This design was run with a modified .lib file in place of the original IHP SG13G2 PDK's. Gate delays, capacitances and power were changed (see the excerpt below), so these are not the results of the original IHP SG13G2. The PDK's .lef, .gds and wire RC files are unchanged.

===== src/rtl/cmd_uart_bridge_pkg.sv =====
// Shared types and defaults for the UART command bridge.
package cmd_uart_bridge_pkg;

  // 50 MHz system clock at 115200 baud.
  localparam int unsigned BaudDivDefault = 434;

  // Command assembler: waiting for the high byte or for the low byte.
  typedef enum logic {
    WaitHigh,
    WaitLow
  } asm_state_e;

  // Response transmitter.
  typedef enum logic {
    TxIdle,
    TxShift
  } tx_state_e;

  // Baud counters get one spare bit beyond what BaudDiv needs.
  function automatic int unsigned baud_cnt_width(input int unsigned div);
    return $clog2(div) + 1;
  endfunction

endpackage


===== src/rtl/cmd_uart_bridge_rx.sv =====
// Serial byte receiver: 2-flop synchronizer, start-edge detect, mid-bit sampling.
// Emits a one-cycle rx_rdy_o for a good frame or frm_err_o for a bad stop bit.
module uart_rx
  import cmd_uart_bridge_pkg::*;
#(
  parameter int unsigned BaudDiv = BaudDivDefault
) (
  input  logic       clk,
  input  logic       rst_n,
  input  logic       rx_i,
  output logic [7:0] rx_data_o,
  output logic       rx_rdy_o,
  output logic       frm_err_o
);

  localparam int unsigned CntW = baud_cnt_width(BaudDiv);
  localparam logic [CntW-1:0] HalfLast = CntW'(BaudDiv / 2 - 1);
  localparam logic [CntW-1:0] FullLast = CntW'(BaudDiv - 1);

  logic            rx_meta_q, rx_sync_q, rx_prev_q;
  logic            busy_q, busy_d;
  logic [CntW-1:0] baud_cnt_q, baud_cnt_d;
  logic [3:0]      bit_cnt_q, bit_cnt_d;
  logic [7:0]      shift_q, shift_d;
  logic            rdy_q, rdy_d;
  logic            err_q, err_d;
  logic [CntW-1:0] sample_last;

  // Synchronize the asynchronous pin; idle-high reset avoids a false start edge.
  always_ff @(posedge clk or negedge rst_n) begin
    if (!rst_n) begin
      rx_meta_q <= 1'b1;
      rx_sync_q <= 1'b1;
      rx_prev_q <= 1'b1;
    end else begin
      rx_meta_q <= rx_i;
      rx_sync_q <= rx_meta_q;
      rx_prev_q <= rx_sync_q;
    end
  end

  // Bit timing and sampling; bit 0 is start, 1..8 data, 9 stop.
  always_comb begin
    busy_d      = busy_q;
    baud_cnt_d  = baud_cnt_q;
    bit_cnt_d   = bit_cnt_q;
    shift_d     = shift_q;
    rdy_d       = 1'b0;
    err_d       = 1'b0;
    // Start bit is sampled half a bit in so later samples land mid-bit.
    sample_last = (bit_cnt_q == 4'd0) ? HalfLast : FullLast;

    if (!busy_q) begin
      if (rx_prev_q && !rx_sync_q) begin
        busy_d     = 1'b1;
        baud_cnt_d = '0;
        bit_cnt_d  = '0;
      end
    end else if (baud_cnt_q != sample_last) begin
      baud_cnt_d = baud_cnt_q + 1'b1;
    end else begin
      baud_cnt_d = '0;
      bit_cnt_d  = bit_cnt_q + 4'd1;
      if (bit_cnt_q == 4'd0) begin
        // Start bit gone high again: glitch, drop it.
        if (rx_sync_q) begin
          busy_d    = 1'b0;
          bit_cnt_d = '0;
        end
      end else if (bit_cnt_q == 4'd9) begin
        busy_d    = 1'b0;
        bit_cnt_d = '0;
        if (rx_sync_q) rdy_d = 1'b1;
        else           err_d = 1'b1;
      end else begin
        shift_d = {rx_sync_q, shift_q[7:1]};
      end
    end
  end

  // Receiver state register.
  always_ff @(posedge clk or negedge rst_n) begin
    if (!rst_n) begin
      busy_q     <= 1'b0;
      baud_cnt_q <= '0;
      bit_cnt_q  <= '0;
      shift_q    <= '0;
      rdy_q      <= 1'b0;
      err_q      <= 1'b0;
    end else begin
      busy_q     <= busy_d;
      baud_cnt_q <= baud_cnt_d;
      bit_cnt_q  <= bit_cnt_d;
      shift_q    <= shift_d;
      rdy_q      <= rdy_d;
      err_q      <= err_d;
    end
  end

  assign rx_data_o = shift_q;
  assign rx_rdy_o  = rdy_q;
  assign frm_err_o = err_q;

endmodule


===== src/rtl/cmd_uart_bridge.sv =====
// UART command bridge: assembles two received bytes (high first) into a 16-bit
// command with a ready flag, and serializes an 8-bit response back out.
module cmd_uart_bridge
  import cmd_uart_bridge_pkg::*;
#(
  parameter int unsigned BAUD_DIV = BaudDivDefault
) (
  input  logic        clk,
  input  logic        rst_n,
  input  logic        RX,
  output logic        TX,
  output logic [15:0] cmd,
  output logic        cmd_rdy,
  input  logic        clr_cmd_rdy,
  input  logic [7:0]  resp,
  input  logic        trmt,
  output logic        tx_done
);

  localparam int unsigned CntW = baud_cnt_width(BAUD_DIV);
  localparam logic [CntW-1:0] BitLast = CntW'(BAUD_DIV - 1);

  logic [7:0] rx_data;
  logic       rx_rdy;
  logic       frm_err;

  uart_rx #(
    .BaudDiv(BAUD_DIV)
  ) u_rx (
    .clk      (clk),
    .rst_n    (rst_n),
    .rx_i     (RX),
    .rx_data_o(rx_data),
    .rx_rdy_o (rx_rdy),
    .frm_err_o(frm_err)
  );

  asm_state_e asm_state_q, asm_state_d;
  logic [7:0] cmd_hi_q, cmd_hi_d;
  logic [7:0] cmd_lo_q, cmd_lo_d;
  logic       cmd_rdy_q, cmd_rdy_d;

  // Command assembly; setting the ready flag beats a simultaneous clear.
  always_comb begin
    asm_state_d = asm_state_q;
    cmd_hi_d    = cmd_hi_q;
    cmd_lo_d    = cmd_lo_q;
    cmd_rdy_d   = cmd_rdy_q & ~clr_cmd_rdy;

    if (frm_err) begin
      // Resynchronize on the next byte as a high byte.
      asm_state_d = WaitHigh;
    end else if (rx_rdy) begin
      unique case (asm_state_q)
        WaitHigh: begin
          cmd_hi_d    = rx_data;
          cmd_rdy_d   = 1'b0;  // never pair an old flag with half a new command
          asm_state_d = WaitLow;
        end
        WaitLow: begin
          cmd_lo_d    = rx_data;
          cmd_rdy_d   = 1'b1;
          asm_state_d = WaitHigh;
        end
      endcase
    end
  end

  // Assembler state register.
  always_ff @(posedge clk or negedge rst_n) begin
    if (!rst_n) begin
      asm_state_q <= WaitHigh;
      cmd_hi_q    <= '0;
      cmd_lo_q    <= '0;
      cmd_rdy_q   <= 1'b0;
    end else begin
      asm_state_q <= asm_state_d;
      cmd_hi_q    <= cmd_hi_d;
      cmd_lo_q    <= cmd_lo_d;
      cmd_rdy_q   <= cmd_rdy_d;
    end
  end

  tx_state_e       tx_state_q, tx_state_d;
  logic [9:0]      tx_shift_q, tx_shift_d;
  logic [CntW-1:0] tx_baud_q, tx_baud_d;
  logic [3:0]      tx_bit_q, tx_bit_d;
  logic            tx_done_q, tx_done_d;

  // Response shifter; TX is the shifter LSB, filled with ones behind the frame.
  always_comb begin
    tx_state_d = tx_state_q;
    tx_shift_d = tx_shift_q;
    tx_baud_d  = tx_baud_q;
    tx_bit_d   = tx_bit_q;
    tx_done_d  = tx_done_q;

    unique case (tx_state_q)
      TxIdle: begin
        if (trmt) begin
          tx_shift_d = {1'b1, resp, 1'b0};
          tx_baud_d  = '0;
          tx_bit_d   = '0;
          tx_done_d  = 1'b0;
          tx_state_d = TxShift;
        end
      end
      TxShift: begin
        if (tx_baud_q != BitLast) begin
          tx_baud_d = tx_baud_q + 1'b1;
        end else begin
          tx_baud_d  = '0;
          tx_shift_d = {1'b1, tx_shift_q[9:1]};
          if (tx_bit_q == 4'd9) begin
            tx_bit_d   = '0;
            tx_done_d  = 1'b1;
            tx_state_d = TxIdle;
          end else begin
            tx_bit_d = tx_bit_q + 4'd1;
          end
        end
      end
    endcase
  end

  // Transmitter state register; all-ones shifter keeps the line idle-high.
  always_ff @(posedge clk or negedge rst_n) begin
    if (!rst_n) begin
      tx_state_q <= TxIdle;
      tx_shift_q <= '1;
      tx_baud_q  <= '0;
      tx_bit_q   <= '0;
      tx_done_q  <= 1'b0;
    end else begin
      tx_state_q <= tx_state_d;
      tx_shift_q <= tx_shift_d;
      tx_baud_q  <= tx_baud_d;
      tx_bit_q   <= tx_bit_d;
      tx_done_q  <= tx_done_d;
    end
  end

  assign TX      = tx_shift_q[0];
  assign cmd     = {cmd_hi_q, cmd_lo_q};
  assign cmd_rdy = cmd_rdy_q;
  assign tx_done = tx_done_q;

endmodule


===== config.mk =====
export PLATFORM = ihp-sg13g2
export DESIGN_NAME = cmd_uart_bridge
export DESIGN_NICKNAME = d
export VERILOG_FILES = /design/src/rtl/cmd_uart_bridge_pkg.sv /design/src/rtl/cmd_uart_bridge_rx.sv /design/src/rtl/cmd_uart_bridge.sv
export SDC_FILE = /design/constraint.sdc
export NUM_CORES = 1
export LEC_CHECK = 0
export ABC_AREA = 0
export BUFFER_PORTS_ARGS = -buffer_cell sg13g2_buf_2
export CORE_ASPECT_RATIO = 1.1
export CORE_MARGIN = 18
export CORE_UTILIZATION = 45
export DETAILED_ROUTE_END_ITERATION = 12
export LIB_FILES = /design/modified/sg13g2_stdcell_typ_1p20V_25C.lib
export PLACE_DENSITY_LB_ADDON = 0.1
export SETUP_SLACK_MARGIN = 0.02
export SLEW_MARGIN = 20
export SYNTH_ARGS = -nofsm -noshare
export SYNTH_HDL_FRONTEND = slang
export SYNTH_SLANG_ARGS = --single-unit

===== constraint.sdc =====
create_clock -name clk -period 1.2 [get_ports clk]
set_input_delay 0.12 -clock clk [delete_from_list [all_inputs] [get_ports clk]]
set_output_delay 0.12 -clock clk [all_outputs]
set_load 0.01 [all_outputs]

===== ihp-sg13g2_excerpts/config.mk =====
# Some lines of ihp-sg13g2/config.mk
# The design's config.mk overrides what is set with ?=.
export DONT_USE_CELLS += \
sg13g2_lgcp_1 \
sg13g2_sighold \
sg13g2_slgcp_1 \
sg13g2_dfrbp_2
export CORE_MARGIN ?= 17.5
export PLACE_DENSITY ?= 0.65
export MIN_ROUTING_LAYER    ?= Metal2
export MAX_ROUTING_LAYER    ?= Metal5

===== ihp-sg13g2_excerpts/tech.lef =====
# Some lines of ihp-sg13g2/lef/sg13g2_tech.lef
LAYER Metal1
  TYPE ROUTING ;
  DIRECTION HORIZONTAL ;
  PITCH 0.42 ;
  WIDTH 0.16 ;
END Metal1
LAYER Metal2
  TYPE ROUTING ;
  DIRECTION VERTICAL ;
  PITCH 0.48 ;
  WIDTH 0.20 ;
END Metal2
LAYER Metal3
  TYPE ROUTING ;
  DIRECTION HORIZONTAL ;
  PITCH 0.42 ;
  WIDTH 0.20 ;
END Metal3
LAYER Metal4
  TYPE ROUTING ;
  DIRECTION VERTICAL ;
  PITCH 0.48 ;
  WIDTH 0.20 ;
END Metal4
LAYER Metal5
  TYPE ROUTING ;
  DIRECTION HORIZONTAL ;
  PITCH 0.42 ;
  WIDTH 0.20 ;
END Metal5
# Some lines of ihp-sg13g2/lef/sg13g2_stdcell.lef
SITE CoreSite
  CLASS CORE ;
  SIZE 0.48 BY 3.78 ;
END CoreSite

===== ihp-sg13g2_excerpts/setRC.tcl =====
# Some lines of ihp-sg13g2/setRC.tcl
# kohm/um and pF/um, for estimates until the routed wires are extracted.
set_layer_rc -layer Metal2 -resistance 2.53519E-03 -capacitance 1.69121E-04
set_layer_rc -layer Metal3 -resistance 1.54329E-03 -capacitance 1.82832E-04
set_layer_rc -layer Metal4 -resistance 6.31424E-04 -capacitance 1.66454E-04
set_layer_rc -layer Metal5 -resistance 6.84051E-04 -capacitance 8.57431E-05
set_wire_rc -signal -resistance 2.07259E-03 -capacitance 1.73072E-04
set_wire_rc -clock -resistance 2.48603E-03 -capacitance 1.44812E-04

===== ihp-sg13g2_excerpts/modified/cells.lib =====
/* Modified .lib (not the original IHP SG13G2 values) */
/* Excerpt of the modified library that the flow read. It holds, for a selection of cell families,
   the type with the most total area after synthesis (run 1). It also covers part of the worst setup
   path after synthesis (run 1). Delay tables are given for some arcs of that path, cut to the rows
   and columns near its slews and loads. Where several tables fit an arc's edges, the slowest sets
   its delay; tables that set no delay on this path are left out. The other tables are samples, cut
   to their first index points. Other cells, attributes and tables are omitted. */
/* /design/modified/sg13g2_stdcell_typ_1p20V_25C.lib (modified) */
library (sg13g2_stdcell_typ_1p20V_25C) {
  delay_model : table_lookup;
  capacitive_load_unit (1,pf);
  leakage_power_unit : "1pW";
  time_unit : "1ns";
  voltage_unit : "1V";
  nom_voltage : 1.2;
  power_lut_template (POWER_7x7ds1) {
    variable_1 : input_transition_time;
    variable_2 : total_output_net_capacitance;
  }
  lu_table_template (TIMING_DELAY_7x7ds1) {
    variable_1 : input_net_transition;
    variable_2 : total_output_net_capacitance;
  }
  power_lut_template (passive_POWER_7x1ds1) {
    variable_1 : input_transition_time;
  }
  cell (sg13g2_a21oi_1) {
    area : 9.072;
    cell_leakage_power : 177.439;
    pin (Y) {
      direction : "output";
      function : "!((A1*A2)+B1)";
      max_capacitance : 0.3;
      timing () {
        related_pin : "A1";
        timing_sense : negative_unate;
        timing_type : combinational;
        cell_rise (TIMING_DELAY_7x7ds1) {
          index_1 ("0.0186, 0.0966");
          index_2 ("0.001, 0.0234");
          values ( \
            "0.0290843, 0.110796", \
            "0.0450416, 0.13092" \
          );
        }
      }
    }
    pin (A1) {
      direction : "input";
      capacitance : 0.00316462;
    }
    pin (A2) {
      direction : "input";
      capacitance : 0.00320196;
    }
    pin (B1) {
      direction : "input";
      capacitance : 0.0030222;
    }
  }
  cell (sg13g2_and4_1) {
    area : 14.5152;
    cell_leakage_power : 109.374;
    pin (X) {
      direction : "output";
      function : "(A*B*C*D)";
      max_capacitance : 0.3;
      timing () {
        related_pin : "A";
        timing_sense : positive_unate;
        timing_type : combinational;
        cell_rise (TIMING_DELAY_7x7ds1) {
          index_1 ("0.0186, 0.0966");
          index_2 ("0.001, 0.0234");
          values ( \
            "0.100129, 0.173052", \
            "0.126597, 0.200123" \
          );
        }
      }
    }
    pin (A) {
      direction : "input";
      capacitance : 0.0030807;
    }
    pin (B) {
      direction : "input";
      capacitance : 0.00324453;
    }
    pin (C) {
      direction : "input";
      capacitance : 0.00323855;
    }
    pin (D) {
      direction : "input";
      capacitance : 0.00324889;
    }
  }
  cell (sg13g2_buf_1) {
    area : 7.2576;
    cell_leakage_power : 124.658;
    pin (X) {
      direction : "output";
      function : "A";
      max_capacitance : 0.3;
      timing () {
        related_pin : "A";
        timing_sense : positive_unate;
        timing_type : combinational;
        cell_rise (TIMING_DELAY_7x7ds1) {
          index_1 ("0.0186, 0.0966, 0.174");
          index_2 ("0.001, 0.0234, 0.039");
          values ( \
            "0.0462218, 0.107243, 0.147769", \
            "0.0771661, 0.138782, 0.179374", \
            "0.0965228, 0.158824, 0.199339" \
          );
        }
      }
    }
    pin (A) {
      direction : "input";
      capacitance : 0.0027387;
    }
  }
  cell (sg13g2_dfrbpq_1) {
    area : 48.9888;
    cell_leakage_power : 663.671;
    pin (Q) {
      direction : "output";
      function : "IQ";
      max_capacitance : 0.3;
      timing () {
        related_pin : "CLK";
        timing_sense : non_unate;
        timing_type : rising_edge;
        cell_fall (TIMING_DELAY_7x7ds1) {
          index_1 ("0.0186, 0.0966");
          index_2 ("0.001, 0.0234, 0.039");
          values ( \
            "0.0971996, 0.131744, 0.153551", \
            "0.120893, 0.155517, 0.17741" \
          );
        }
      }
    }
    pin (CLK) {
      direction : "input";
      capacitance : 0.00265889;
      internal_power () {
        rise_power (passive_POWER_7x1ds1) {
          index_1 ("0.0186, 0.0966");
          values ( \
            "0.00773276, 0.00746235" \
          );
        }
      }
    }
    pin (D) {
      direction : "input";
      capacitance : 0.00136284;
    }
    pin (RESET_B) {
      direction : "input";
      capacitance : 0.00488319;
    }
    ff (IQ,IQN) {
      clear : "RESET_B'";
      clocked_on : "CLK";
      next_state : "D";
    }
  }
  cell (sg13g2_inv_1) {
    area : 5.4432;
    cell_leakage_power : 93.2447;
    pin (Y) {
      direction : "output";
      function : "!(A)";
      max_capacitance : 0.3;
      timing () {
        related_pin : "A";
        timing_sense : negative_unate;
        timing_type : combinational;
        cell_rise (TIMING_DELAY_7x7ds1) {
          index_1 ("0.0186, 0.0966, 0.174");
          index_2 ("0.001, 0.0234, 0.039");
          values ( \
            "0.0176856, 0.0730113, 0.110198", \
            "0.0342567, 0.109546, 0.148214", \
            "0.042535, 0.138486, 0.181664" \
          );
        }
      }
    }
    pin (A) {
      direction : "input";
      capacitance : 0.00326889;
    }
  }
  cell (sg13g2_mux2_1) {
    area : 18.144;
    cell_leakage_power : 209.388;
    pin (X) {
      direction : "output";
      function : "(!S*A0)+(S*A1)";
      max_capacitance : 0.3;
      timing () {
        related_pin : "S";
        timing_sense : negative_unate;
        timing_type : combinational;
        when : "(A0 * !A1)";
        cell_fall (TIMING_DELAY_7x7ds1) {
          index_1 ("0.174, 0.3294");
          index_2 ("0.001, 0.0234");
          values ( \
            "0.18167, 0.243604", \
            "0.210355, 0.272377" \
          );
        }
      }
      internal_power () {
        related_pin : "S";
        rise_power (POWER_7x7ds1) {
          index_1 ("0.0186, 0.0966");
          index_2 ("0.001, 0.0234, 0.039");
          values ( \
            "0.0106198, 0.0110651, 0.0110973", \
            "0.010513, 0.0109357, 0.011004" \
          );
        }
      }
    }
    pin (A0) {
      direction : "input";
      capacitance : 0.00314202;
    }
    pin (A1) {
      direction : "input";
      capacitance : 0.00325961;
    }
    pin (S) {
      direction : "input";
      capacitance : 0.00570685;
    }
  }
  cell (sg13g2_nand3_1) {
    area : 9.072;
    cell_leakage_power : 77.5945;
    pin (Y) {
      direction : "output";
      function : "!(A*B*C)";
      max_capacitance : 0.3;
      timing () {
        related_pin : "A";
        timing_sense : negative_unate;
        timing_type : combinational;
        cell_rise (TIMING_DELAY_7x7ds1) {
          index_1 ("0.0186, 0.0966, 0.174");
          index_2 ("0.001, 0.0234");
          values ( \
            "0.0163959, 0.0572078", \
            "0.0315483, 0.0847155", \
            "0.0390672, 0.106575" \
          );
        }
      }
    }
    pin (A) {
      direction : "input";
      capacitance : 0.00383009;
    }
    pin (B) {
      direction : "input";
      capacitance : 0.00400262;
    }
    pin (C) {
      direction : "input";
      capacitance : 0.0039623;
    }
  }
  cell (sg13g2_nor2_1) {
    area : 7.2576;
    cell_leakage_power : 74.6312;
    pin (Y) {
      direction : "output";
      function : "!(A+B)";
      max_capacitance : 0.3;
    }
    pin (A) {
      direction : "input";
      capacitance : 0.00407451;
    }
    pin (B) {
      direction : "input";
      capacitance : 0.00391154;
    }
  }
  cell (sg13g2_nor4_2) {
    area : 21.7728;
    pin (Y) {
      direction : "output";
      function : "!(A+B+C+D)";
      max_capacitance : 0.6;
      timing () {
        related_pin : "B";
        timing_sense : negative_unate;
        timing_type : combinational;
        cell_rise (TIMING_DELAY_7x7ds1) {
          index_1 ("0.0186, 0.0966, 0.174");
          index_2 ("0.001, 0.0468");
          values ( \
            "0.0659692, 0.23635", \
            "0.0816986, 0.252903", \
            "0.0919361, 0.266068" \
          );
        }
      }
    }
    pin (A) {
      direction : "input";
      capacitance : 0.0077169;
    }
    pin (B) {
      direction : "input";
      capacitance : 0.00766099;
    }
    pin (C) {
      direction : "input";
      capacitance : 0.00760056;
    }
    pin (D) {
      direction : "input";
      capacitance : 0.00741552;
    }
  }
  cell (sg13g2_o21ai_1) {
    area : 9.072;
    cell_leakage_power : 124.107;
    pin (Y) {
      direction : "output";
      function : "!((A1+A2)*B1)";
      max_capacitance : 0.3;
      timing () {
        related_pin : "A1";
        timing_sense : negative_unate;
        timing_type : combinational;
        cell_rise (TIMING_DELAY_7x7ds1) {
          index_1 ("0.0186, 0.0966, 0.174");
          index_2 ("0.001, 0.0234, 0.039");
          values ( \
            "0.0387681, 0.129704, 0.191971", \
            "0.055302, 0.148499, 0.21093", \
            "0.0660527, 0.164584, 0.227243" \
          );
        }
      }
      internal_power () {
        related_pin : "B1";
        rise_power (POWER_7x7ds1) {
          index_1 ("0.0186, 0.0966, 0.174");
          index_2 ("0.001, 0.0234, 0.039");
          values ( \
            "0.00119104, 0.00155222, 0.00154686", \
            "0.00108318, 0.00138622, 0.00141363", \
            "0.00118746, 0.00128449, 0.00138039" \
          );
        }
      }
    }
    pin (A1) {
      direction : "input";
      capacitance : 0.00343898;
    }
    pin (A2) {
      direction : "input";
      capacitance : 0.00340741;
    }
    pin (B1) {
      direction : "input";
      capacitance : 0.00327382;
    }
  }
  cell (sg13g2_or4_1) {
    area : 14.5152;
    cell_leakage_power : 101.769;
    pin (X) {
      direction : "output";
      function : "(A+B+C+D)";
      max_capacitance : 0.3;
      timing () {
        related_pin : "A";
        timing_sense : positive_unate;
        timing_type : combinational;
        cell_fall (TIMING_DELAY_7x7ds1) {
          index_1 ("0.0186, 0.0966, 0.174");
          index_2 ("0.001, 0.0234");
          values ( \
            "0.160239, 0.235031", \
            "0.182759, 0.257532", \
            "0.199003, 0.274315" \
          );
        }
      }
    }
    pin (A) {
      direction : "input";
      capacitance : 0.00315718;
    }
    pin (B) {
      direction : "input";
      capacitance : 0.00304652;
    }
    pin (C) {
      direction : "input";
      capacitance : 0.00300656;
    }
    pin (D) {
      direction : "input";
      capacitance : 0.00290639;
    }
  }
  cell (sg13g2_xor2_1) {
    area : 14.5152;
    cell_leakage_power : 214.388;
    pin (X) {
      direction : "output";
      function : "(A^B)";
      max_capacitance : 0.3;
      timing () {
        related_pin : "A";
        timing_sense : non_unate;
        timing_type : combinational;
        cell_rise (TIMING_DELAY_7x7ds1) {
          index_1 ("0.0186, 0.0966, 0.174");
          index_2 ("0.001, 0.0234, 0.039");
          values ( \
            "0.0463937, 0.150627, 0.222016", \
            "0.0689983, 0.176776, 0.248397", \
            "0.0828315, 0.198788, 0.271009" \
          );
        }
      }
    }
    pin (A) {
      direction : "input";
      capacitance : 0.00723904;
    }
    pin (B) {
      direction : "input";
      capacitance : 0.00647087;
    }
  }
}

# results with the modified .lib
---- The excerpt's cells in the synthesized netlist (run 1) ----
cells by type
  library cell      number  total area (sq um)
  dfrbpq_1          71      3478.2
  mux2_1            32      580.6
  o21ai_1           28      254.0
  nand3_1           24      217.7
  a21oi_1           18      163.3
  nor2_1            22      159.7
  xor2_1            8       116.1
  inv_1             18      98.0
  or4_1             5       72.6
  and4_1            3       43.5
  buf_1             6       43.5
  nor4_2            1       21.8
  other types (17)  84      818.1
  total             320     6067.2

---- Cell delays on the worst setup path before layout (run 1) ----
Ideal clock, no wire load.
start of the path
  path type ............................... register -> register
  clock arrival at the launching flip-flop .. 0.0000 ns
arc by arc
  library cell  timing arc  edge in and out  input transition (ns)  output load (pF)  cell delay (ns)  output arrival (ns)
  dfrbpq_1      CLK to Q    rise to fall     0.0000                 0.0248            0.1280           0.1280
  or4_1         A to X      fall to fall     0.0522                 0.0133            0.2111           0.3392
  nor4_2        B to Y      fall to rise     0.0645                 0.0461            0.2434           0.5825
  mux2_1        S to X      rise to fall     0.2716                 0.0014            0.2007           0.7833
end of the path
  arrival time ............................ 0.7833 ns
  required time ........................... 1.1238 ns
  setup slack ............................. 0.3405 ns

# results with the modified .lib
==> results.py, run 1 <==
metrics = {
    "cts": {
        "insertion_delay_ns": 0.33,
        "cts_inserted_buffers": 17,
        "cts_tree": "done",
        "cts_sinks": 71,
        "cts-root-buf": "buf_4",
        "clock_tree.buffer_depth": 2,
        "cts_setup_buffers": 0,
        "h-tree-depth": 4,
        "clk_transition_reported_paths_ns": 0.03,
    },
    "timing": {
        "rsz0062_at_grt": "false",
        "slew_violations": 0,
        "finalHoldViolCount": 0,
        "layout_min_cycle_time_ns": 1.10,
        "fmaxAchievable_mhz": 908,
        "drv_fanout": 1,
        "hold_slack_ns": 0.122,
        "fin_skew_ns": 0.00425,
        "post-route-period-util": 0.917,
        "layout_setup_ws_ns": 0.0991,
        "tns_ns": 0,
        "setup_viol": 0,
        "slew_headroom": 0.866,
        "tightest_slew_ns": 0.337,
    },
    "final_layout": {
        "postLayoutCoreUtil": 0.552,
        "area_growth_pct": 17.8,
        "antenna_cells": 0,
        "drive_gt1_frac": 0.136,
        "final_area_mm2": 0.00715,
        "nFillCells": 699,
        "nNetsFinal": 411,
    },
    "pwr": {
        "p_per_area_mw_per_mm2": 720,
        "p_int_mw": 3.99,
        "p_leak_nw": 505,
        "p_switching_mw": 1.15,
        "ir_drop_mv": 9.70,
        "power_switching_share": 0.224,
        "seqPwrFrac": 0.525,
        "power_frac_clock": 0.380,
        "combPwrFrac": 0.094,
    },
    "place": {
        "place.gp.congestion": 0.458,
        "post_dp_cell_area_mm2": 0.00646,
        "post-place-ws_ns": 0.210,
        "port_buffers": 31,
        "hpwl_um": 6730,
    },
    "yosys": {
        "syn_area_mm2": 0.00607,
        "yosys_warnings": 1,
        "synth_nets": 333,
        "ys_seq_elements": 71,
        "syn-instance-count": 320,
        "synth.avg_cell_area_um2": 19.0,
        "ys_seq_area_frac": 0.573,
        "yosysUniqueCellTypes": 29,
    },
    "global_route": {
        "grt-ovfl-total": 0,
        "antenna_found_initial": 0,
        "grt_pass1_vias": 2578,
        "grt_usage": 0.0598,
        "grt_max_degree": 17,
        "grt_first_pass_wirelength_um": 15700,
    },
    "detailed_routing": {
        "first_pass_iters": 4,
        "route.vias.total": 2498,
        "drc": 0,
        "wl_per_cell_um": 23.3,
        "finalWirelength_um": 9420,
        "viasPerCell": 6.17,
        "first_iter_violations": 88,
        "ant_nets": 0,
    },
    "critical_path": {
        "crit_fanout": 5,
        "critPathMaxStageDelay_ns": 0.35,
        "cp-end-kind": "register",
        "cp_cell_sequence": "inv_1 > nor4_2 > nand3_1 > buf_1 > nand3_1 > o21ai_1 > dlygate4sd3_1",
        "cp.arrival_ns": 1.36,
        "crit_top_cell": "nand3_1",
        "startpoint_type": "register",
        "crit_type": "register to register",
        "required_ns": 1.45,
        "cpMaxStageDelayCell": "dlygate4sd3_1",
    },
    "floorplan": {
        "initial_core_util": 0.469,
        "core-area_mm2": 0.0129,
        "die_y_um": 158,
        "tap-cell-count": 0,
        "die-area_mm2": 0.0231,
        "ioPinCount": 32,
        "die_x_um": 147,
        "rows": 31,
    },
    "run_status": {
        "outcome": "complete, but fails checks",
        "violations": "max-fanout violations",
    },
    "hold_path": {
        "min_path_type": "register to register",
    },
    "run": {
        "maxCapViolCount": 0,
    },
}
## worst max-delay path, delay by kind of cell, from the launching register on
kind / cells / cell delay (ns)
buffers and inverters: 3 / 0.57
and+or+nand+nor: 3 / 0.30
DFF: 1 / 0.15
AOI/OAI and AO/OA: 1 / 0.03
## synth_stat cells
library cell / n / area [µm²]
dfrbpq_1: 71 / 3480
xor2_1: 8 / 116
nor4_1: 2 / 21.8
nand2_1: 27 / 196
and3_1: 3 / 38.1
or3_1: 2 / 25.4
buf_2: 2 / 18.1
inv_1: 18 / 98.0
nand3b_1: 4 / 50.8
o21ai_1: 28 / 254
nor2b_1: 6 / 54.4
nor3_1: 5 / 45.4
nor4_2: 1 / 21.8
xnor2_1: 3 / 43.5
a21oi_1: 18 / 163
nand2_2: 1 / 10.9
and4_1: 3 / 43.5
or4_1: 5 / 72.6
a22oi_1: 4 / 43.4
a21o_1: 2 / 25.4
buf_4: 1 / 14.5
and2_1: 4 / 36.3
nand4_1: 9 / 98.0
nand2b_1: 8 / 72.6
mux2_1: 32 / 581
buf_1: 6 / 43.5
nor2_1: 22 / 160
nand3_1: 24 / 218
buf_8: 1 / 23.6
## final timing paths
| check | start | to | slack (ns) | cells after the start |
|---|---|---|---|---|
| hold reg to reg | u_rx.rx_meta_q | u_rx.rx_sync_q | 0.12 | 0 |
| hold / removal | u_rx.rx_meta_q | u_rx.rx_sync_q | 0.12 | 0 |
| max in group asynchronous | rst_n | cmd_lo_q[6] | 0.50 | 4 |
| setup / recovery | tx_baud_q[4] | tx_shift_q[8] | 0.1 | 7 |
| setup reg to reg | tx_baud_q[4] | tx_shift_q[8] | 0.1 | 7 |
| min in group asynchronous | rst_n | u_rx.baud_cnt_q[4] | 0.32 | 2 |
## area by class of cell
cell class / instances / area (µm²) / share of cell area
timing repair buffer: 69 / 700 / 0.0980
sequential: 71 / 3480 / 0.487
inverter: 18 / 98.0 / 0.0137
multi-input combinational: 221 / 2410 / 0.338
clock buffer: 26 / 457 / 0.0640
## placed cells by master (no fill, tap or decap), types with 9 or more instances in the layout
master,instances
buf_2,32
inv_1,18
nand3_1,24
nand2_1,27
o21ai_1,28
buf_8,17
mux2_1,32
nor2_1,22
dlygate4sd3_1,13
dfrbpq_1,71
a21oi_1,18
buf_1,31
nand4_1,9
## cells by family (layout without fill, tap and decap cells)
logic type | count (synthesis) | in the layout | share of synthesized area
DFF | 71 | 71 | 0.573
AOI/OAI and AO/OA | 52 | 52 | 0.0801
and+or+nand+nor | 126 | 126 | 0.192
buffers and inverters | 28 | 113 | 0.0326
xor gates and xnor gates | 11 | 11 | 0.0263
muxes | 32 | 32 | 0.0957
## registers in the layout (all words and copies together) (netlist names)
signal / count
u_rx.bit_cnt_q: 4
u_rx.rx_prev_q: 1
tx_done: 1
tx_state_q: 1
tx_shift_q: 9
tx_bit_q: 4
u_rx.busy_q: 1
u_rx.rx_data_o: 8
cmd_lo_q: 8
u_rx.rx_rdy_o: 1
u_rx.rx_sync_q: 1
cmd_rdy: 1
cmd_hi_q: 8
asm_state_q: 1
u_rx.baud_cnt_q: 10
u_rx.rx_meta_q: 1
u_rx.frm_err_o: 1
tx_baud_q: 10
## metal layers
layer / wire length [µm] / GRT usage
Metal2: 4790 / 0.148
Metal3: 4490 / 0.0980
Metal4: 138 / 0
Metal5: 0 / 0
## power groups by stage
stage	clock, mW	combinational, mW	sequential [mW]
2_1_floorplan	0	0.373	2.65
3_3_place_gp	0	0.435	2.71
3_5_place_dp	0	0.445	2.71
4_1_cts	2.01	0.478	2.69
5_1_grt	2.10	0.545	2.74
6_report	1.96	0.486	2.70
## per-stage QoR
stage | total power, mW | std cells
final | 5.15 | 405
after global routing | 5.38 | 405
after CTS | 5.18 | 405
after detailed placement | 3.16 | 366
after global placement | 3.14 | 366
after floorplan | 3.03 | 320
## what timing repair did
item,in CTS,in global routing
endpoints found under the hold margin,15,0
endpoints found under the setup margin,0,1
gates resized for setup,0,2
hold buffers,13,0
No activity file was read; power rests on OpenSTA's default activity.
==> run 2, diff against run 1 <==
--- a/config.mk
+++ b/config.mk
@@ -12,7 +12,7 @@
 export CORE_UTILIZATION = 45
 export DETAILED_ROUTE_END_ITERATION = 12
 export LIB_FILES = /design/modified/sg13g2_stdcell_typ_1p20V_25C.lib
-export PLACE_DENSITY_LB_ADDON = 0.1
+export PLACE_DENSITY = 0.63
 export SETUP_SLACK_MARGIN = 0.02
 export SLEW_MARGIN = 20
 export SYNTH_ARGS = -nofsm -noshare
# results with the modified .lib
==> results.py, run 2 (synthesis gave the netlist of run 1 again) <==
metrics = {
    "detailed_routing": {
        "first_pass_iters": 4,
        "viasPerCell": 6.07,
        "wl_per_cell_um": 23.4,
        "first_iter_violations": 83,
        "finalWirelength_um": 9440,
        "route.vias.total": 2451,
        "ant_nets": 0,
        "wl_metal3_um": 4220,
        "metal4_length_um": 111,
        "wl_metal2_um": 5100,
        "drc": 0,
    },
    "cts": {
        "cts-root-buf": "buf_4",
        "cts_inserted_buffers": 17,
        "clk_transition_reported_paths_ns": 0.03,
        "h-tree-depth": 4,
        "cts_sinks": 71,
        "clock_tree.buffer_depth": 2,
        "insertion_delay_ns": 0.33,
        "cts_tree": "done",
    },
    "place": {
        "hpwl_um": 6850,
        "port_buffers": 31,
        "place.gp.congestion": 0.449,
    },
    "floorplan": {
        "rows": 31,
        "die_y_um": 158,
        "core-area_mm2": 0.0129,
        "tap-cell-count": 0,
        "die-area_mm2": 0.0231,
        "initial_core_util": 0.469,
        "die_x_um": 147,
        "ioPinCount": 32,
    },
    "run_status": {
        "outcome": "complete, but fails checks",
        "violations": "max-fanout violations",
    },
    "timing": {
        "layout_min_cycle_time_ns": 1.07,
        "tightest_slew_ns": 0.324,
        "post-route-period-util": 0.894,
        "slew_violations": 0,
        "tns_ns": 0,
        "finalHoldViolCount": 0,
        "slew_headroom": 0.871,
        "fmaxAchievable_mhz": 932,
        "fin_skew_ns": 0.00333,
        "drv_fanout": 1,
        "setup_viol": 0,
        "rsz0062_at_grt": "false",
    },
    "final_layout": {
        "regArea_mm2": 0.00348,
        "nNetsFinal": 410,
        "final_common_cell": "dfrbpq_1",
        "area_growth_pct": 17.0,
        "layout_common_cells": "dfrbpq_1 (71), buf_2 (34), mux2_1 (32)",
        "multiInputGateArea_mm2": 0.00239,
        "antenna_cells": 0,
        "drive_gt1_frac": 0.131,
        "nFillCells": 686,
        "reg_top3": "tx_baud_q x10, u_rx.baud_cnt_q x10, tx_shift_q x9",
        "postLayoutCoreUtil": 0.549,
    },
    "pwr": {
        "ir_drop_mv": 9.25,
        "p_per_area_mw_per_mm2": 722,
        "p_leak_nw": 513,
    },
    "critical_path": {
        "cp_cell_sequence": "inv_1 > nor4_1 > nand3_1 > nand3_1 > o21ai_1 > dlygate4sd3_1",
        "r2r-start": "tx_baud_q[4]",
        "crit_type": "register to register",
        "crit_fanout": 6,
        "cp.arrival_ns": 1.33,
        "crit_top_cell": "nand3_1",
        "critPathMaxStageDelay_ns": 0.34,
        "cpMaxStageDelayCell": "dlygate4sd3_1",
        "required_ns": 1.46,
        "cp-end-kind": "register",
        "startpoint": "tx_baud_q[4]",
        "startpoint_type": "register",
    },
    "global_route": {
        "antenna_found_initial": 0,
        "grt_first_pass_wirelength_um": 15800,
        "grt-ovfl-total": 0,
        "grt_max_degree": 17,
        "grt_pass1_vias": 2587,
        "grt_usage": 0.0610,
    },
    "run": {
        "maxCapViolCount": 0,
    },
    "hold_path": {
        "min_path_type": "register to register",
        "min-delay-start": "u_rx.rx_meta_q",
    },
}
-- run 2: cell types whose count changed in the layout (fill, tap and decap cells not counted) --
cell / delta
buf_4: -1
buf_1: -1
buf_2: +2
nor4_1: +2
buf_8: -1
nor4_2: -2
-- run 2: path summary, 6_finish.rpt --
kind	end	cells past startpoint	slack (ns)
worst max-delay path	tx_shift_q[8]	6	0.13
worst min-delay path	u_rx.rx_sync_q	0	0.12
worst max register to register	tx_shift_q[8]	6	0.13
worst min register to register	u_rx.rx_sync_q	0	0.12
max in group asynchronous	cmd_hi_q[7]	4	0.50
min in group asynchronous	u_rx.rx_data_o[7]	2	0.31
-- run 2: report_power, final --
group          switching (mW)  total [mW]  internal [mW]
Clock                   0.666        1.95           1.29
Sequential              0.232        2.69           2.46
Combinational           0.239       0.484          0.245
Total                    1.14        5.13           3.99
-- run 2: metal layers --
layer,GRT usage,part of all wire,vias to the layer above
Metal5,0,0,-
Metal1,-,-,1343
Metal4,0,0.012,0
Metal3,0.0968,0.45,16
Metal2,0.155,0.54,1092
-- run 2: layout make-up --
class | instances | share of cell area
repair buffers | 68 | 0.0948
inverters | 18 | 0.0138
clock buffers | 26 | 0.0644
flip-flops and latches | 71 | 0.490
multi-input cells | 221 | 0.337
-- run 2: per-stage QoR --
stage	cells	total power [mW]	instance area (µm²)	setup WS [ns]	hold WS (ns)
4_1_cts	404	5.17	7100	0.133	0.121
3_5_place_dp	365	3.16	6430	0.255	0.115
3_3_place_gp	365	3.14	6430	0.267	0.115
2_1_floorplan	320	3.03	6070	0.341	0.114
5_1_grt	404	5.35	7100	0.0502	0.126
6_report	404	5.13	7100	0.127	0.120
-- run 2: critical path, delay by kind of cell, from the launching register on --
kind	cells	cell delay, ns
simple gates	3	0.42
buf+inv	2	0.40
flops	1	0.15
compound gates	1	0.02
-- run 2: repair_timing --
action,in CTS,in global routing
setup buffers,0,0
gates resized for setup,0,0
hold buffers,13,0
endpoints found under the hold margin,12,0
==> run 3, diff against run 2 <==
--- a/config.mk
+++ b/config.mk
@@ -9,10 +9,10 @@
 export BUFFER_PORTS_ARGS = -buffer_cell sg13g2_buf_2
 export CORE_ASPECT_RATIO = 1.1
 export CORE_MARGIN = 18
-export CORE_UTILIZATION = 45
+export CORE_UTILIZATION = 35
 export DETAILED_ROUTE_END_ITERATION = 12
 export LIB_FILES = /design/modified/sg13g2_stdcell_typ_1p20V_25C.lib
-export PLACE_DENSITY = 0.63
+export PLACE_DENSITY = 0.51
 export SETUP_SLACK_MARGIN = 0.02
 export SLEW_MARGIN = 20
 export SYNTH_ARGS = -nofsm -noshare
# results with the modified .lib
==> results.py, run 3 (synthesis gave the netlist of run 1 again) <==
metrics = {
    "detailed_routing": {
        "drc": 0,
        "metal4_length_um": 60,
        "first_pass_iters": 4,
        "first_iter_violations": 78,
        "wl_per_cell_um": 24.3,
        "route.vias.total": 2477,
        "wl_metal3_um": 4540,
        "wl_metal2_um": 5250,
        "viasPerCell": 6.12,
        "ant_nets": 0,
        "finalWirelength_um": 9860,
    },
    "timing": {
        "tns_ns": 0,
        "finalHoldViolCount": 0,
        "slew_violations": 0,
        "drv_fanout": 1,
        "rsz0062_at_grt": "false",
        "setup_viol": 0,
        "tightest_slew_ns": 0.331,
        "fmaxAchievable_mhz": 901,
        "fin_skew_ns": 0.00422,
        "layout_min_cycle_time_ns": 1.11,
        "slew_headroom": 0.868,
        "post-route-period-util": 0.924,
    },
    "critical_path": {
        "cp.arrival_ns": 1.36,
        "cp-end-kind": "register",
        "startpoint_type": "register",
        "r2r-start": "tx_baud_q[0]",
        "r2r-end": "tx_shift_q[8]",
        "crit_fanout": 6,
        "reg2regPathDepth": 6,
        "required_ns": 1.45,
        "crit_type": "register to register",
        "r2r_slack_ns": 0.09,
    },
    "cts": {
        "cts-root-buf": "buf_4",
        "cts_tree": "done",
        "clk_transition_reported_paths_ns": 0.03,
        "insertion_delay_ns": 0.33,
        "clock_tree.buffer_depth": 2,
        "cts_inserted_buffers": 17,
        "cts_sinks": 71,
        "h-tree-depth": 4,
    },
    "pwr": {
        "ir_drop_mv": 21.0,
        "p_per_area_mw_per_mm2": 723,
        "total_power_mw": 5.14,
        "p_leak_nw": 831,
    },
    "run": {
        "maxCapViolCount": 0,
    },
    "global_route": {
        "grt_pass1_vias": 2693,
        "grt_max_degree": 17,
        "grt_usage": 0.0506,
        "antenna_found_initial": 0,
        "grt-ovfl-total": 0,
        "grt_first_pass_wirelength_um": 16400,
    },
    "floorplan": {
        "core-area_mm2": 0.0170,
        "die-area_mm2": 0.0281,
        "die_x_um": 162,
        "initial_core_util": 0.356,
        "tap-cell-count": 0,
        "rows": 36,
        "die_y_um": 174,
        "ioPinCount": 32,
    },
    "final_layout": {
        "drive_gt1_frac": 0.133,
        "reg_top3": "tx_baud_q x10, u_rx.baud_cnt_q x10, tx_shift_q x9",
        "layout_common_cells": "dfrbpq_1 (71), buf_2 (34), mux2_1 (32)",
        "final_common_cell": "dfrbpq_1",
        "nNetsFinal": 411,
        "area_growth_pct": 17.2,
        "antenna_cells": 0,
    },
    "run_status": {
        "violations": "max-fanout violations",
        "outcome": "complete, but fails checks",
    },
    "hold_path": {
        "min-delay-start": "u_rx.rx_meta_q",
        "hold_depth": 0,
        "min_path_type": "register to register",
        "holdPathEnd": "u_rx.rx_sync_q",
    },
    "place": {
        "place.gp.congestion": 0.452,
        "hpwl_um": 7140,
        "port_buffers": 31,
    },
}
-- run 3: repair_timing --
action	CTS	global route
setup buffers	0	0
gates resized for setup	0	0
endpoints found under the hold margin	15	0
hold buffers	13	0
-- run 3: per-layer routing --
layer,share of wire,global-route usage,vias up
Metal2,0.53,0.123,1116
Metal4,0.0061,0.000957,2
Metal5,0.00041,0,-
Metal3,0.46,0.0826,14
Metal1,-,-,1345
-- run 3: stage by stage --
step           instances  hold slack [ns]   util  instance area (µm²)  setup WS (ns)
2_1_floorplan        320            0.114      -                 6070          0.341
3_5_place_dp         366            0.117  0.378                 6440          0.218
5_1_grt              405            0.126  0.417                 7110         0.0402
4_1_cts              405            0.122  0.417                 7110          0.105
3_3_place_gp         364            0.118  0.377                 6430          0.229
6_report             405            0.121  0.417                 7110         0.0906
-- run 3: final cells by class --
cell class / instances / area (µm²)
timing repair buffer: 69 / 688
inverter: 18 / 98.0
fill: 1044 / 9940
sequential: 71 / 3480
multi-input combinational: 221 / 2390
clock buffer: 26 / 457
-- run 3: power by group --
group	internal, mW	switching (mW)
sequential	2.46	0.231
combinational	0.248	0.238
clock	1.29	0.679
-- run 3: how the worst max path moves through the flow --
stage / from / end / depth (start not counted)
CTS: tx_baud_q[0] / tx_shift_q[8] / 6
detailed placement: u_rx.bit_cnt_q[1] / u_rx.baud_cnt_q[1] / 6
finish: tx_baud_q[0] / tx_shift_q[8] / 6
global placement: u_rx.bit_cnt_q[1] / u_rx.baud_cnt_q[4] / 6
floorplan: u_rx.baud_cnt_q[1] / u_rx.rx_data_o[7] / 3
global route: tx_baud_q[0] / tx_shift_q[8] / 6
-- run 3: worst max-delay path, cell delays in order (launching register included) --
cell and delay (ns):
dfrbpq_1 0.16, nand2b_1 0.06, nor4_1 0.18, nand3_1 0.21
nand3_1 0.06, o21ai_1 0.03, dlygate4sd3_1 0.35
